File: config.mk
export PLATFORM = ihp-sg13g2
export DESIGN_NAME = noc_credit_tx_flat
export DESIGN_NICKNAME = d
export VERILOG_FILES = /design/src/rtl/noc_credit_tx_if.sv /design/src/rtl/noc_credit_tx.sv /design/src/flat_wrapper.sv
export SDC_FILE = /design/constraint.sdc
export NUM_CORES = 1
export LEC_CHECK = 0
export BUFFER_PORTS_ARGS = -buffer_cell sg13g2_buf_2
export CAP_MARGIN = 25
export CORE_ASPECT_RATIO = 1.5
export CORE_MARGIN = 35
export CORE_UTILIZATION = 49
export DETAILED_ROUTE_END_ITERATION = 10
export PLACE_DENSITY = 0.81
export SYNTH_ARGS = -nofsm -noshare
export SYNTH_HDL_FRONTEND = slang
export SYNTH_SLANG_ARGS = --single-unit
File: constraint.sdc
create_clock -name clk -period 1 [get_ports clk]
set_input_delay 0.2 -clock clk [delete_from_list [all_inputs] [get_ports clk]]
set_output_delay 0.2 -clock clk [all_outputs]
set_load 0.05 [all_outputs]
File: src/rtl/noc_credit_tx_if.sv
// FIFO-side and link-side handshake bundle for noc_credit_tx.
// master = transmitter, slave = FIFO/link environment.
interface noc_credit_tx_if #(
   parameter int WIDTH = 32
);
   logic             i_fifo_empty;
   logic [WIDTH-1:0] i_fifo_data;
   logic             i_fifo_head;
   logic             i_fifo_tail;
   logic             o_fifo_pop;
   logic             o_valid;
   logic [WIDTH-1:0] o_data;
   logic             o_head;
   logic             o_tail;
   logic             i_credit;

   modport master (
      input  i_fifo_empty, i_fifo_data, i_fifo_head, i_fifo_tail, i_credit,
      output o_fifo_pop, o_valid, o_data, o_head, o_tail
   );

   modport slave (
      output i_fifo_empty, i_fifo_data, i_fifo_head, i_fifo_tail, i_credit,
      input  o_fifo_pop, o_valid, o_data, o_head, o_tail
   );
endinterface

File: src/rtl/noc_credit_tx.sv
// Credit-based NoC link transmitter: pops the output FIFO while downstream credits remain.
// Define NOC_CREDIT_TX_PKT_CHECK_EN to compile in the head/tail framing checker (o_proto_err).
module noc_credit_tx #(
   parameter  int WIDTH   = 32,
   parameter  int CREDITS = 8,
   localparam int CW      = $clog2(CREDITS + 1)
) (
   input  logic                 clk,
   input  logic                 rst_n,
   input  logic                 i_clear,
   noc_credit_tx_if.master      link,
   output logic [CW-1:0]        o_credit_count,
   output logic                 o_in_packet,
   output logic                 o_credit_err,
   output logic                 o_proto_err
);

   typedef enum logic [0:0] {
      ST_IDLE = 1'b0,
      ST_BODY = 1'b1
   } state_e;

   state_e           state_q, state_d;
   logic [CW-1:0]    credit_q, credit_d;
   logic             cerr_q, cerr_d;
   logic             valid_q, valid_d;
   logic [WIDTH-1:0] data_q, data_d;
   logic             head_q, head_d;
   logic             tail_q, tail_d;
   logic             pop_s;

   // Pop decision uses only the registered count; a same-cycle credit cannot enable it.
   always_comb begin
      pop_s = 1'b0;
      if (!i_clear && !link.i_fifo_empty && (credit_q != {CW{1'b0}})) begin
         pop_s = 1'b1;
      end else begin
         pop_s = 1'b0;
      end
   end

   // Credit counter next state and overflow detection.
   always_comb begin
      credit_d = credit_q;
      cerr_d   = cerr_q;
      case ({pop_s, link.i_credit})
         2'b10: credit_d = credit_q - CW'(1);
         2'b01: begin
            if (credit_q == CW'(CREDITS)) begin
               cerr_d = 1'b1;
            end else begin
               credit_d = credit_q + CW'(1);
            end
         end
         default: credit_d = credit_q;
      endcase
   end

   // Framing FSM next state, advanced only on pops.
   always_comb begin
      state_d = state_q;
      case (state_q)
         ST_IDLE: begin
            if (pop_s && link.i_fifo_head && !link.i_fifo_tail) begin
               state_d = ST_BODY;
            end else begin
               state_d = ST_IDLE;
            end
         end
         ST_BODY: begin
            if (pop_s && link.i_fifo_tail) begin
               state_d = ST_IDLE;
            end else begin
               state_d = ST_BODY;
            end
         end
         default: state_d = ST_IDLE;
      endcase
   end

   // Launch register next values; payload and markers hold when nothing is popped.
   always_comb begin
      valid_d = pop_s;
      data_d  = data_q;
      head_d  = head_q;
      tail_d  = tail_q;
      if (pop_s) begin
         data_d = link.i_fifo_data;
         head_d = link.i_fifo_head;
         tail_d = link.i_fifo_tail;
      end else begin
         data_d = data_q;
         head_d = head_q;
         tail_d = tail_q;
      end
   end

   // State registers with async reset and synchronous clear.
   always_ff @(posedge clk or negedge rst_n) begin
      if (!rst_n) begin
         state_q  <= ST_IDLE;
         credit_q <= CW'(CREDITS);
         cerr_q   <= 1'b0;
         valid_q  <= 1'b0;
         data_q   <= {WIDTH{1'b0}};
         head_q   <= 1'b0;
         tail_q   <= 1'b0;
      end else if (i_clear) begin
         state_q  <= ST_IDLE;
         credit_q <= CW'(CREDITS);
         cerr_q   <= 1'b0;
         valid_q  <= 1'b0;
         data_q   <= {WIDTH{1'b0}};
         head_q   <= 1'b0;
         tail_q   <= 1'b0;
      end else begin
         state_q  <= state_d;
         credit_q <= credit_d;
         cerr_q   <= cerr_d;
         valid_q  <= valid_d;
         data_q   <= data_d;
         head_q   <= head_d;
         tail_q   <= tail_d;
      end
   end

`ifdef NOC_CREDIT_TX_PKT_CHECK_EN
   logic perr_q, perr_d;

   // Sticky framing error: body without head, or head inside an open packet.
   always_comb begin
      perr_d = perr_q;
      if (pop_s && (((state_q == ST_IDLE) && !link.i_fifo_head) ||
                    ((state_q == ST_BODY) && link.i_fifo_head))) begin
         perr_d = 1'b1;
      end else begin
         perr_d = perr_q;
      end
   end

   // Framing error register.
   always_ff @(posedge clk or negedge rst_n) begin
      if (!rst_n) begin
         perr_q <= 1'b0;
      end else if (i_clear) begin
         perr_q <= 1'b0;
      end else begin
         perr_q <= perr_d;
      end
   end

   assign o_proto_err = perr_q;
`else
   assign o_proto_err = 1'b0;
`endif

   assign link.o_fifo_pop = pop_s;
   assign link.o_valid    = valid_q;
   assign link.o_data     = data_q;
   assign link.o_head     = head_q;
   assign link.o_tail     = tail_q;
   assign o_credit_count  = credit_q;
   assign o_in_packet     = (state_q == ST_BODY);
   assign o_credit_err    = cerr_q;

endmodule
File: src/flat_wrapper.sv
// flat-port wrapper written by rule: the top's interface ports become plain ports
module noc_credit_tx_flat 
#(
   parameter  int WIDTH   = 32,
   parameter  int CREDITS = 8,
   localparam int CW      = $clog2(CREDITS + 1)
)
  (clk, rst_n, i_clear, o_credit_count, o_in_packet, o_credit_err, o_proto_err, link_i_fifo_empty, link_i_fifo_data, link_i_fifo_head, link_i_fifo_tail, link_i_credit, link_o_fifo_pop, link_o_valid, link_o_data, link_o_head, link_o_tail);
  noc_credit_tx_if #(.WIDTH(WIDTH)) link_i ();
  input  logic clk;
  input  logic rst_n;
  input  logic i_clear;
  output logic [CW-1:0] o_credit_count;
  output logic o_in_packet;
  output logic o_credit_err;
  output logic o_proto_err;
  input wire logic [$bits(link_i.i_fifo_empty)-1:0] link_i_fifo_empty;
  input wire logic [$bits(link_i.i_fifo_data)-1:0] link_i_fifo_data;
  input wire logic [$bits(link_i.i_fifo_head)-1:0] link_i_fifo_head;
  input wire logic [$bits(link_i.i_fifo_tail)-1:0] link_i_fifo_tail;
  input wire logic [$bits(link_i.i_credit)-1:0] link_i_credit;
  output wire logic [$bits(link_i.o_fifo_pop)-1:0] link_o_fifo_pop;
  output wire logic [$bits(link_i.o_valid)-1:0] link_o_valid;
  output wire logic [$bits(link_i.o_data)-1:0] link_o_data;
  output wire logic [$bits(link_i.o_head)-1:0] link_o_head;
  output wire logic [$bits(link_i.o_tail)-1:0] link_o_tail;
  assign link_i.i_fifo_empty = link_i_fifo_empty;
  assign link_i.i_fifo_data = link_i_fifo_data;
  assign link_i.i_fifo_head = link_i_fifo_head;
  assign link_i.i_fifo_tail = link_i_fifo_tail;
  assign link_i.i_credit = link_i_credit;
  assign link_o_fifo_pop = link_i.o_fifo_pop;
  assign link_o_valid = link_i.o_valid;
  assign link_o_data = link_i.o_data;
  assign link_o_head = link_i.o_head;
  assign link_o_tail = link_i.o_tail;
  noc_credit_tx #(.WIDTH(WIDTH), .CREDITS(CREDITS)) u_core (.clk(clk), .rst_n(rst_n), .i_clear(i_clear), .link(link_i), .o_credit_count(o_credit_count), .o_in_packet(o_in_packet), .o_credit_err(o_credit_err), .o_proto_err(o_proto_err));
endmodule
==> impl_metrics.env, run 1 <==
export IMPL_wl_mm=8.94
export IMPL_insertion_delay_ps=220
export IMPL_cts_hold_buffers_added=0
export IMPL_drv_fanout=0
export IMPL_setup_viol=0
export IMPL_routedWlPerCell_um=28.0
export IMPL_hold_violations=0
export IMPL_design_die_area_um2=23900
export IMPL_gp_congestion=0.542
export IMPL_grt_pass1_wl_mm=12.6
export IMPL_cap_viol_max_count=0
export IMPL_busiest_layer="Metal2"
export IMPL_root_buffer="buf_4"
export IMPL_core_area_um2=6700
export IMPL_tightest_slew_ps=221
export IMPL_yosys_warnings=1
export IMPL_start_util_pct=51.4
export IMPL_pin_count=82
export IMPL_cp_required_ps=800
export IMPL_drc_errors=0
export IMPL_crit_path_max_fanout=6
export IMPL_powerDensity_nw_per_um2=827
export IMPL_synth_cell_type_count=24
export IMPL_ff_latch_area_um2=2010
export IMPL_grt_pass1_vias=1673
export IMPL_dpl_worst_slack_ps=-40.9
export IMPL_n_antenna_cell=0
export IMPL_skew_ps=3.58
export IMPL_p_leak_nw=157
export IMPL_vias=1734
export IMPL_relSlewSlack_pct=91.2
export IMPL_viasPerCell=5.44
export IMPL_die_h_um=173
export IMPL_dp_cells=298
export IMPL_fillCellCount=350
export IMPL_hold_ws_ps=128
export IMPL_dr_pass1_iters=4
export IMPL_area_growth_pct=33.9
export IMPL_synth_nets=239
export IMPL_cts_sinks=41
export IMPL_grt_setup_unrepaired="yes"
export IMPL_syn_area_um2=3440
export IMPL_metal2_length_mm=5.28
export IMPL_tritoncts="built"
export IMPL_dr_first_iter_drc_count=88
export IMPL_fin_nets=353
export IMPL_layout_min_cycle_time_ps=977
export IMPL_synth_seq_area_share_pct=58.4
export IMPL_drive_above_1_share_pct=34.8
export IMPL_syn_avg_cell_area_um2=17.2
export IMPL_rrSetupSlack_ps=30
export IMPL_final_cells=319
export IMPL_wl_metal4_um=101
export IMPL_fp_dieW_um=138
export IMPL_crit_arrival_ps=780
export IMPL_status="complete, no violations"
export IMPL_grt_ovfl_total=0
export IMPL_use_metal2_pct=13.9
export IMPL_ant_nets=0
export IMPL_ir_drop_mv=10.5
export IMPL_htreeDepth=3
export IMPL_postLayoutCoreUtil_pct=68.8
export IMPL_grt_util_all_layers_pct=5.00
export IMPL_cts_path_max_buffers=2
export IMPL_start_kind="register"
export IMPL_grt_max_degree=9
export IMPL_placement_io_buffers=80
export IMPL_netlist_instances=200
export IMPL_slew_violations=0
export IMPL_crit_type="reg2out"
export IMPL_dr_wl_metal3_mm=3.56
export IMPL_end_kind="output pin"
export IMPL_antenna_found_initial=0
export IMPL_well_tap_count=0
export IMPL_timing_final_ws_setup_ps=23.1
export IMPL_clk_pin_slew_ps=40
export IMPL_use_metal4_pct=0
export IMPL_post_route_period_util_pct=97.7
export IMPL_multiInputGateArea_um2=1250
export IMPL_num_rows=26
export IMPL_synth_seq_cells=41
export IMPL_hpwlAfterDp_mm=7.41
export IMPL_hp_class="in2reg"
export IMPL_fmax_mhz=1020
export IMPL_grtUsagemetal3_pct=6.95
export IMPL_numCtsBuffers=9
## metrics by stage
stage | power (mW) | setup TNS, ps | cell area (µm²)
2_1_floorplan | 2.84 | 0 | 3450
4_1_cts | 3.81 | 0 | 4540
5_1_grt | 3.94 | -27.4 | 4610
3_5_place_dp | 3.09 | -326 | 4330
3_3_place_gp | 3.08 | 0 | 4330
6_report | 3.81 | 0 | 4610
## cells in the mapped netlist (all sizes together)
library cell | number | area share [%]
nor4 | 1 | 0.32
nand2 | 35 | 7.4
a21o | 2 | 0.74
nand3b | 1 | 0.37
nor2b | 3 | 0.90
a22oi | 1 | 0.32
nor2 | 7 | 1.5
a21oi | 10 | 2.8
or2 | 1 | 0.26
nor3 | 4 | 1.1
tielo | 1 | 0.21
and3 | 2 | 0.74
o21ai | 32 | 8.4
nand2b | 34 | 9.0
buf | 15 | 5.0
a221oi | 2 | 0.84
and2 | 4 | 1.1
inv | 3 | 0.47
dfrbpq | 41 | 58
or3 | 1 | 0.37
## cells by family (layout without fill, tap and decap cells)
group	count (synthesis)	count (layout)	synth area share, %
other cells	1	1	0.211
flops	41	41	58.4
simple gates	93	93	22.9
buf+inv	18	137	5.43
compound gates	47	47	13.1
## placed cells by master (no fill, tap or decap)
master	instances
and3_1	2
a21oi_2	1
or3_1	1
dfrbpq_2	3
or2_1	1
buf_1	23
nand2b_1	34
nand2_1	35
nor2b_1	2
nor2b_2	1
a21oi_1	9
a22oi_1	1
tielo	1
o21ai_1	32
nand3b_1	1
a21o_1	2
buf_16	1
nor3_1	4
buf_2	85
inv_1	10
buf_8	4
nor4_2	1
nor2_1	6
nor2_2	1
and2_1	4
buf_4	14
a221oi_1	2
dfrbpq_1	38
## state kept, by name (all words and copies together), names as in the netlist
register	cells
u_core.link.o_data	32
u_core.link.o_head	1
u_core.link.o_tail	1
u_core.link.o_valid	1
u_core.o_credit_count	4
u_core.o_credit_err	1
u_core.o_in_packet	1
## metal layers
metal	vias up	share of wire [%]
Metal1	922	-
Metal2	784	59
Metal3	28	40
Metal4	0	1.1
Metal5	-	0
## area by class of cell
class / instances / area share, %
flip-flops and latches: 41 / 43.7
clock inverters: 7 / 0.826
inverters: 3 / 0.354
multi-input cells: 140 / 27.2
repair buffers: 118 / 25.0
clock buffers: 9 / 2.83
tie cells: 1 / 0.157
## repair_timing
item,in CTS,in global routing
setup buffers,3,2
endpoints found under the setup margin,1,9
gates resized for setup,3,8
pin swaps,1,0
## power by group
part | internal, mW | total (mW) | switching, mW
clock | 0.351 | 0.725 | 0.374
sequential | 2.37 | 2.41 | 0.0403
combinational | 0.249 | 0.677 | 0.428
total | 2.97 | 3.81 | 0.843
## final timing paths
kind	start	end	cells after the start
worst max-delay path	u_core.o_credit_count[3]	link_o_fifo_pop	4
worst min-delay path	i_clear	u_core.link.o_data[16]	2
worst max register to register	u_core.o_credit_count[3]	u_core.o_credit_count[0]	6
worst min register to register	u_core.o_credit_err	u_core.o_credit_err	2
max in group asynchronous	rst_n	u_core.link.o_data[6]	2
min in group asynchronous	rst_n	u_core.link.o_valid	1
## critical path: stages, from the launching register on
cell	delay (ps)
dfrbpq_1	180
nor2b_2	100
a21oi_2	80
buf_8	100
buf_16	80
Note: power is estimated with default switching activity, not from simulation.
==> inputs of run 2 (changes only) <==
BUFFER_PORTS_ARGS = -buffer_cell sg13g2_buf_4   (was -buffer_cell sg13g2_buf_2)
==> run 2 against run 1 <==
The run now ends with negative setup slack unresolved. Sequential cell count stayed put. Global-route usage is 0.083 points higher. Combinational power is 12% higher. Worst hold slack worse by 1.1 ps. Non-clock buffer count is 3 higher. Clock-buffer cell count stayed put. Routed wire length is 0.39% higher. Final cell count is 0.94% higher. First-iteration DRC count is 19% higher. Critical path type is now reg2reg. Critical endpoint is now u_core.link.o_data[16].
==> impl_metrics.env, run 2 (same netlist as run 1, synthesis figures left out) <==
export IMPL_fin_nets=356
export IMPL_crit_path_max_fanout=8
export IMPL_die_h_um=173
export IMPL_hp_class="in2reg"
export IMPL_powerDensity_nw_per_um2=771
export IMPL_drive_above_1_share_pct=34.8
export IMPL_root_buffer="buf_4"
export IMPL_grt_pass1_wl_mm=12.7
export IMPL_pin_count=82
export IMPL_placement_io_buffers=80
export IMPL_fmax_mhz=995
export IMPL_timing_final_ws_setup_ps=-5.03
export IMPL_crit_type="reg2reg"
export IMPL_max_stage_delay_ps=180
export IMPL_fp_dieW_um=138
export IMPL_power_mw=3.89
export IMPL_tns_ps=-5.03
export IMPL_multiInputGateArea_um2=1250
export IMPL_status="finished with violations"
export IMPL_skew_ps=2.31
export IMPL_p_leak_nw=142
export IMPL_grt_ovfl_total=0
export IMPL_start_util_pct=51.4
export IMPL_tightest_slew_ps=255
export IMPL_start_kind="register"
export IMPL_dr_first_iter_drc_count=105
export IMPL_final_common_cell="buf_4"
export IMPL_numCtsBuffers=9
export IMPL_well_tap_count=0
export IMPL_vias=1692
export IMPL_ir_drop_mv=6.29
export IMPL_hold_violations=0
export IMPL_clk_pin_slew_ps=40
export IMPL_tritoncts="built"
export IMPL_fillCellCount=321
export IMPL_post_route_period_util_pct=101
export IMPL_setup_viol=1
export IMPL_grt_pass1_vias=1692
export IMPL_viasPerCell=5.25
export IMPL_wl_mm=8.97
export IMPL_crit_chain="nor2b_2, a21oi_2, buf_2, buf_2, buf_1, nand2b_1, a21oi_1"
export IMPL_insertion_delay_ps=230
export IMPL_core_area_um2=6700
export IMPL_slowest_stage="dfrbpq_1"
export IMPL_gp_congestion=0.544
export IMPL_crit_family="buffers and inverters"
export IMPL_slew_violations=0
export IMPL_n_antenna_cell=0
export IMPL_ant_nets=0
export IMPL_end_kind="register"
export IMPL_cpMostUsedCell="buf_2"
export IMPL_routedWlPerCell_um=27.9
export IMPL_area_growth_pct=46.8
export IMPL_design_die_area_um2=23900
export IMPL_cts_path_max_buffers=2
export IMPL_layout_min_cycle_time_ps=1010
export IMPL_hold_ws_ps=127
export IMPL_violations="negative setup slack"
export IMPL_cp_required_ps=1090
export IMPL_htreeDepth=3
export IMPL_critPathBufInv=3
export IMPL_largest_register_ffs=32
export IMPL_crit_arrival_ps=1100
export IMPL_antenna_found_initial=0
export IMPL_ff_latch_area_um2=2010
export IMPL_drc_errors=0
export IMPL_grt_max_degree=9
export IMPL_grt_util_all_layers_pct=5.09
export IMPL_dr_pass1_iters=4
export IMPL_cts_sinks=41
export IMPL_postLayoutCoreUtil_pct=75.4
export IMPL_dpl_worst_slack_ps=-15.5
export IMPL_relSlewSlack_pct=89.8
export IMPL_drv_fanout=0
export IMPL_cap_viol_max_count=0
export IMPL_hpwlAfterDp_mm=7.47
export IMPL_grt_setup_unrepaired="yes"
export IMPL_num_rows=26
export IMPL_layout_common_cells="88 x buf_4, 38 x dfrbpq_1, 35 x nand2_1"
## run 2: final timing paths
path                                          startpoint                     end  depth (start not counted)  slack [ps]
worst min-delay path                link_i_fifo_data[14]  u_core.link.o_data[14]                          3         130
worst min register to register        u_core.o_in_packet      u_core.o_in_packet                          2         290
worst max register to register  u_core.o_credit_count[3]  u_core.link.o_data[16]                          7          -5
worst max-delay path            u_core.o_credit_count[3]  u_core.link.o_data[16]                          7          -5
max in group asynchronous                          rst_n  u_core.link.o_data[20]                          2         520
min in group asynchronous                          rst_n  u_core.link.o_data[29]                          1         180
## run 2: metal layers
metal   track usage [%]  share of wire (%)  vias up  wire length (µm)
Metal1                -                  -      931                 -
Metal2             14.2                 60      745              5400
Metal3             6.99                 39       16              3480
Metal4                0                1.1        0                97
Metal5                0                  0        -                 0
## run 2: power by group
| group | switching [mW] | internal (mW) |
|---|---|---|
| clock | 0.367 | 0.351 |
| sequential | 0.0441 | 2.37 |
| combinational | 0.428 | 0.333 |
| total | 0.839 | 3.05 |
## run 2: per-stage QoR
step | cells | instance area [µm²]
floorplan | 200 | 3450
detailed placement | 302 | 4760
CTS | 322 | 4980
finish | 322 | 5050
global route | 322 | 5050
global placement | 302 | 4760
## run 2: worst min-delay path: cells and delay by family
family	cells	cell delay (ps)
compound gates	1	30
buf+inv	1	60
simple gates	1	30
## run 2: what timing repair did
| action | CTS | global route |
|---|---|---|
| endpoints found under the setup margin | 1 | 18 |
| pin swaps | 1 | 2 |
| hold buffers | 0 | 0 |
| setup buffers | 4 | 0 |
| endpoints found under the hold margin | 0 | 0 |
| gates resized for setup | 3 | 8 |
## run 2: final cells by class
type / count / share of cell area [%]
repair buffers: 121 / 31.5
tie cells: 1 / 0.144
clock buffers: 9 / 2.59
clock inverters: 7 / 0.754
flip-flops and latches: 41 / 39.9
inverters: 3 / 0.323
multi-input cells: 140 / 24.8
==> inputs of run 3 (changes only) <==
==> constraint.sdc (replaced) <==
create_clock -name clk -period 1 [get_ports clk]
set_input_delay 0 -clock clk [delete_from_list [all_inputs] [get_ports clk]]
set_output_delay 0 -clock clk [all_outputs]
set_load 0.05 [all_outputs]
==> run 3 against run 2 <==
The run now ends clean. Combinational power increased by 13%. Final area grew 11%. Power increased by 3.7%. Clock-buffer cell count did not move. Clock power up 5.6%. First-iteration DRC count grew 50%. Die area is the same. Sequential cell count unchanged. Clock skew is 7.5 ps higher. Non-clock buffer count up 32. Worst hold slack worse by 64 ps. Largest power group unchanged.
==> impl_metrics.env, run 3 (same netlist as run 1, synthesis figures left out) <==
export IMPL_status="complete, no violations"
export IMPL_p_leak_nw=127
export IMPL_ir_drop_mv=6.85
export IMPL_relSlewSlack_pct=90.5
export IMPL_metal2_length_mm=6.44
export IMPL_well_tap_count=0
export IMPL_core_area_um2=6700
export IMPL_grt_util_all_layers_pct=5.66
export IMPL_start_kind="register"
export IMPL_layout_common_cells="91 x buf_4, 38 x dfrbpq_1, 36 x dlygate4sd3_1"
export IMPL_gp_congestion=0.550
export IMPL_end_kind="register"
export IMPL_crit_chain="nor2b_2, a21oi_2, buf_8, buf_2, buf_4, nand2_1, o21ai_1"
export IMPL_cts_path_max_buffers=2
export IMPL_htreeDepth=3
export IMPL_dpl_worst_slack_ps=53.3
export IMPL_postLayoutCoreUtil_pct=83.7
export IMPL_hold_ws_ps=62.9
export IMPL_routedWlPerCell_um=29.9
export IMPL_antenna_found_initial=0
export IMPL_wl_metal4_um=248
export IMPL_drc_errors=0
export IMPL_wl_mm=10.6
export IMPL_root_buffer="buf_4"
export IMPL_num_rows=26
export IMPL_tightest_slew_ps=238
export IMPL_fmax_mhz=1010
export IMPL_tritoncts="built"
export IMPL_hp_class="in2reg"
export IMPL_crit_path_max_fanout=8
export IMPL_grt_pass1_vias=1908
export IMPL_start_util_pct=51.4
export IMPL_numCtsBuffers=9
export IMPL_grt_pass1_wl_mm=14.3
export IMPL_grt_setup_unrepaired="yes"
export IMPL_fp_dieW_um=138
export IMPL_dr_first_iter_drc_count=158
export IMPL_critPathBufInv=3
export IMPL_clk_pin_slew_ps=50
export IMPL_die_h_um=173
export IMPL_cp_required_ps=1080
export IMPL_timing_final_ws_setup_ps=6.12
export IMPL_layout_min_cycle_time_ps=994
export IMPL_hold_violations=0
export IMPL_skew_ps=9.85
export IMPL_n_antenna_cell=0
export IMPL_powerDensity_nw_per_um2=720
export IMPL_ant_nets=0
export IMPL_fin_nets=388
export IMPL_cap_viol_max_count=0
export IMPL_drive_above_1_share_pct=30.8
export IMPL_crit_type="reg2reg"
export IMPL_grt_max_degree=9
export IMPL_insertion_delay_ps=240
export IMPL_slowest_stage="dfrbpq_1"
export IMPL_crit_family="buffers and inverters"
export IMPL_fillCellCount=240
export IMPL_dp_cells=298
export IMPL_dr_pass1_iters=4
export IMPL_hpwlAfterDp_mm=7.33
export IMPL_slew_violations=0
export IMPL_setup_viol=0
export IMPL_viasPerCell=5.57
export IMPL_max_stage_delay_ps=180
export IMPL_area_growth_pct=62.8
export IMPL_post_route_period_util_pct=99.4
export IMPL_placement_io_buffers=80
export IMPL_dr_wl_metal3_mm=3.91
export IMPL_largest_register_ffs=32
export IMPL_grt_ovfl_total=0
export IMPL_design_die_area_um2=23900
export IMPL_final_cells=354
export IMPL_drv_fanout=0
export IMPL_crit_arrival_ps=1080
export IMPL_vias=1972
export IMPL_final_common_cell="buf_4"
export IMPL_cts_sinks=41
export IMPL_pin_count=82
-- run 3: changes by cell type in the layout (fill, tap and decap cells not counted) --
cell           change
nor3_1             -1
buf_8              +1
dlygate4sd3_1     +36
buf_4              +3
buf_16             -1
nor3_2             +1
buf_2              -7
-- run 3: per-layer routing --
| layer | up-vias | part of all wire, % | GRT usage, % |
|---|---|---|---|
| Metal1 | 997 | - | - |
| Metal2 | 931 | 61 | 15.9 |
| Metal4 | 0 | 2.3 | 0 |
| Metal5 | - | 0 | 0 |
| Metal3 | 44 | 37 | 7.76 |
-- run 3: per-stage QoR --
stage	TNS (ps)	instance area, µm²	power [mW]
6_report	0	5600	4.04
3_3_place_gp	0	4720	3.16
3_5_place_dp	0	4720	3.17
2_1_floorplan	0	3450	2.84
4_1_cts	0	5500	3.98
5_1_grt	-103	5600	4.17
-- run 3: area by class of cell --
| class | count | area, µm² | area share (%) |
|---|---|---|---|
| repair buffers | 153 | 2140 | 38.1 |
| inverters | 3 | 16.3 | 0.291 |
| clock inverters | 7 | 38.1 | 0.680 |
| tie cells | 1 | 7.26 | 0.129 |
| multi-input cells | 140 | 1260 | 22.5 |
| flip-flops and latches | 41 | 2010 | 35.9 |
| clock buffers | 9 | 131 | 2.33 |
-- run 3: worst reg2reg max path, stage by stage (launching register included) --
cell      delay [ps]
dfrbpq_1         180
nor2b_2           90
a21oi_2          110
buf_8            110
buf_2            100
buf_4            120
nand2_1           60
o21ai_1           80
-- run 3: worst paths after layout --
path	start	to	slack (ps)	depth (start not counted)
min reg2reg	u_core.o_credit_err	u_core.o_credit_err	290	2
max	u_core.o_credit_count[3]	u_core.link.o_data[24]	6	7
min	i_clear	u_core.link.o_data[18]	60	3
min in group asynchronous	rst_n	u_core.link.o_data[16]	80	2
max in group asynchronous	rst_n	u_core.o_credit_count[3]	730	2
max reg2reg	u_core.o_credit_count[3]	u_core.link.o_data[24]	6	7
-- run 3: power by group --
| part | total, mW | switching (mW) | internal (mW) |
|---|---|---|---|
| clock | 0.758 | 0.406 | 0.352 |
| sequential | 2.42 | 0.0511 | 2.37 |
| combinational | 0.861 | 0.458 | 0.403 |
| total | 4.04 | 0.915 | 3.12 |
-- run 3: timing repair --
item,CTS,global route
setup buffers,2,2
gates resized for setup,4,12
endpoints found under the setup margin,1,23
pin swaps,1,0
hold buffers,35,1
hold endpoints to repair,36,1
cloned,0,0
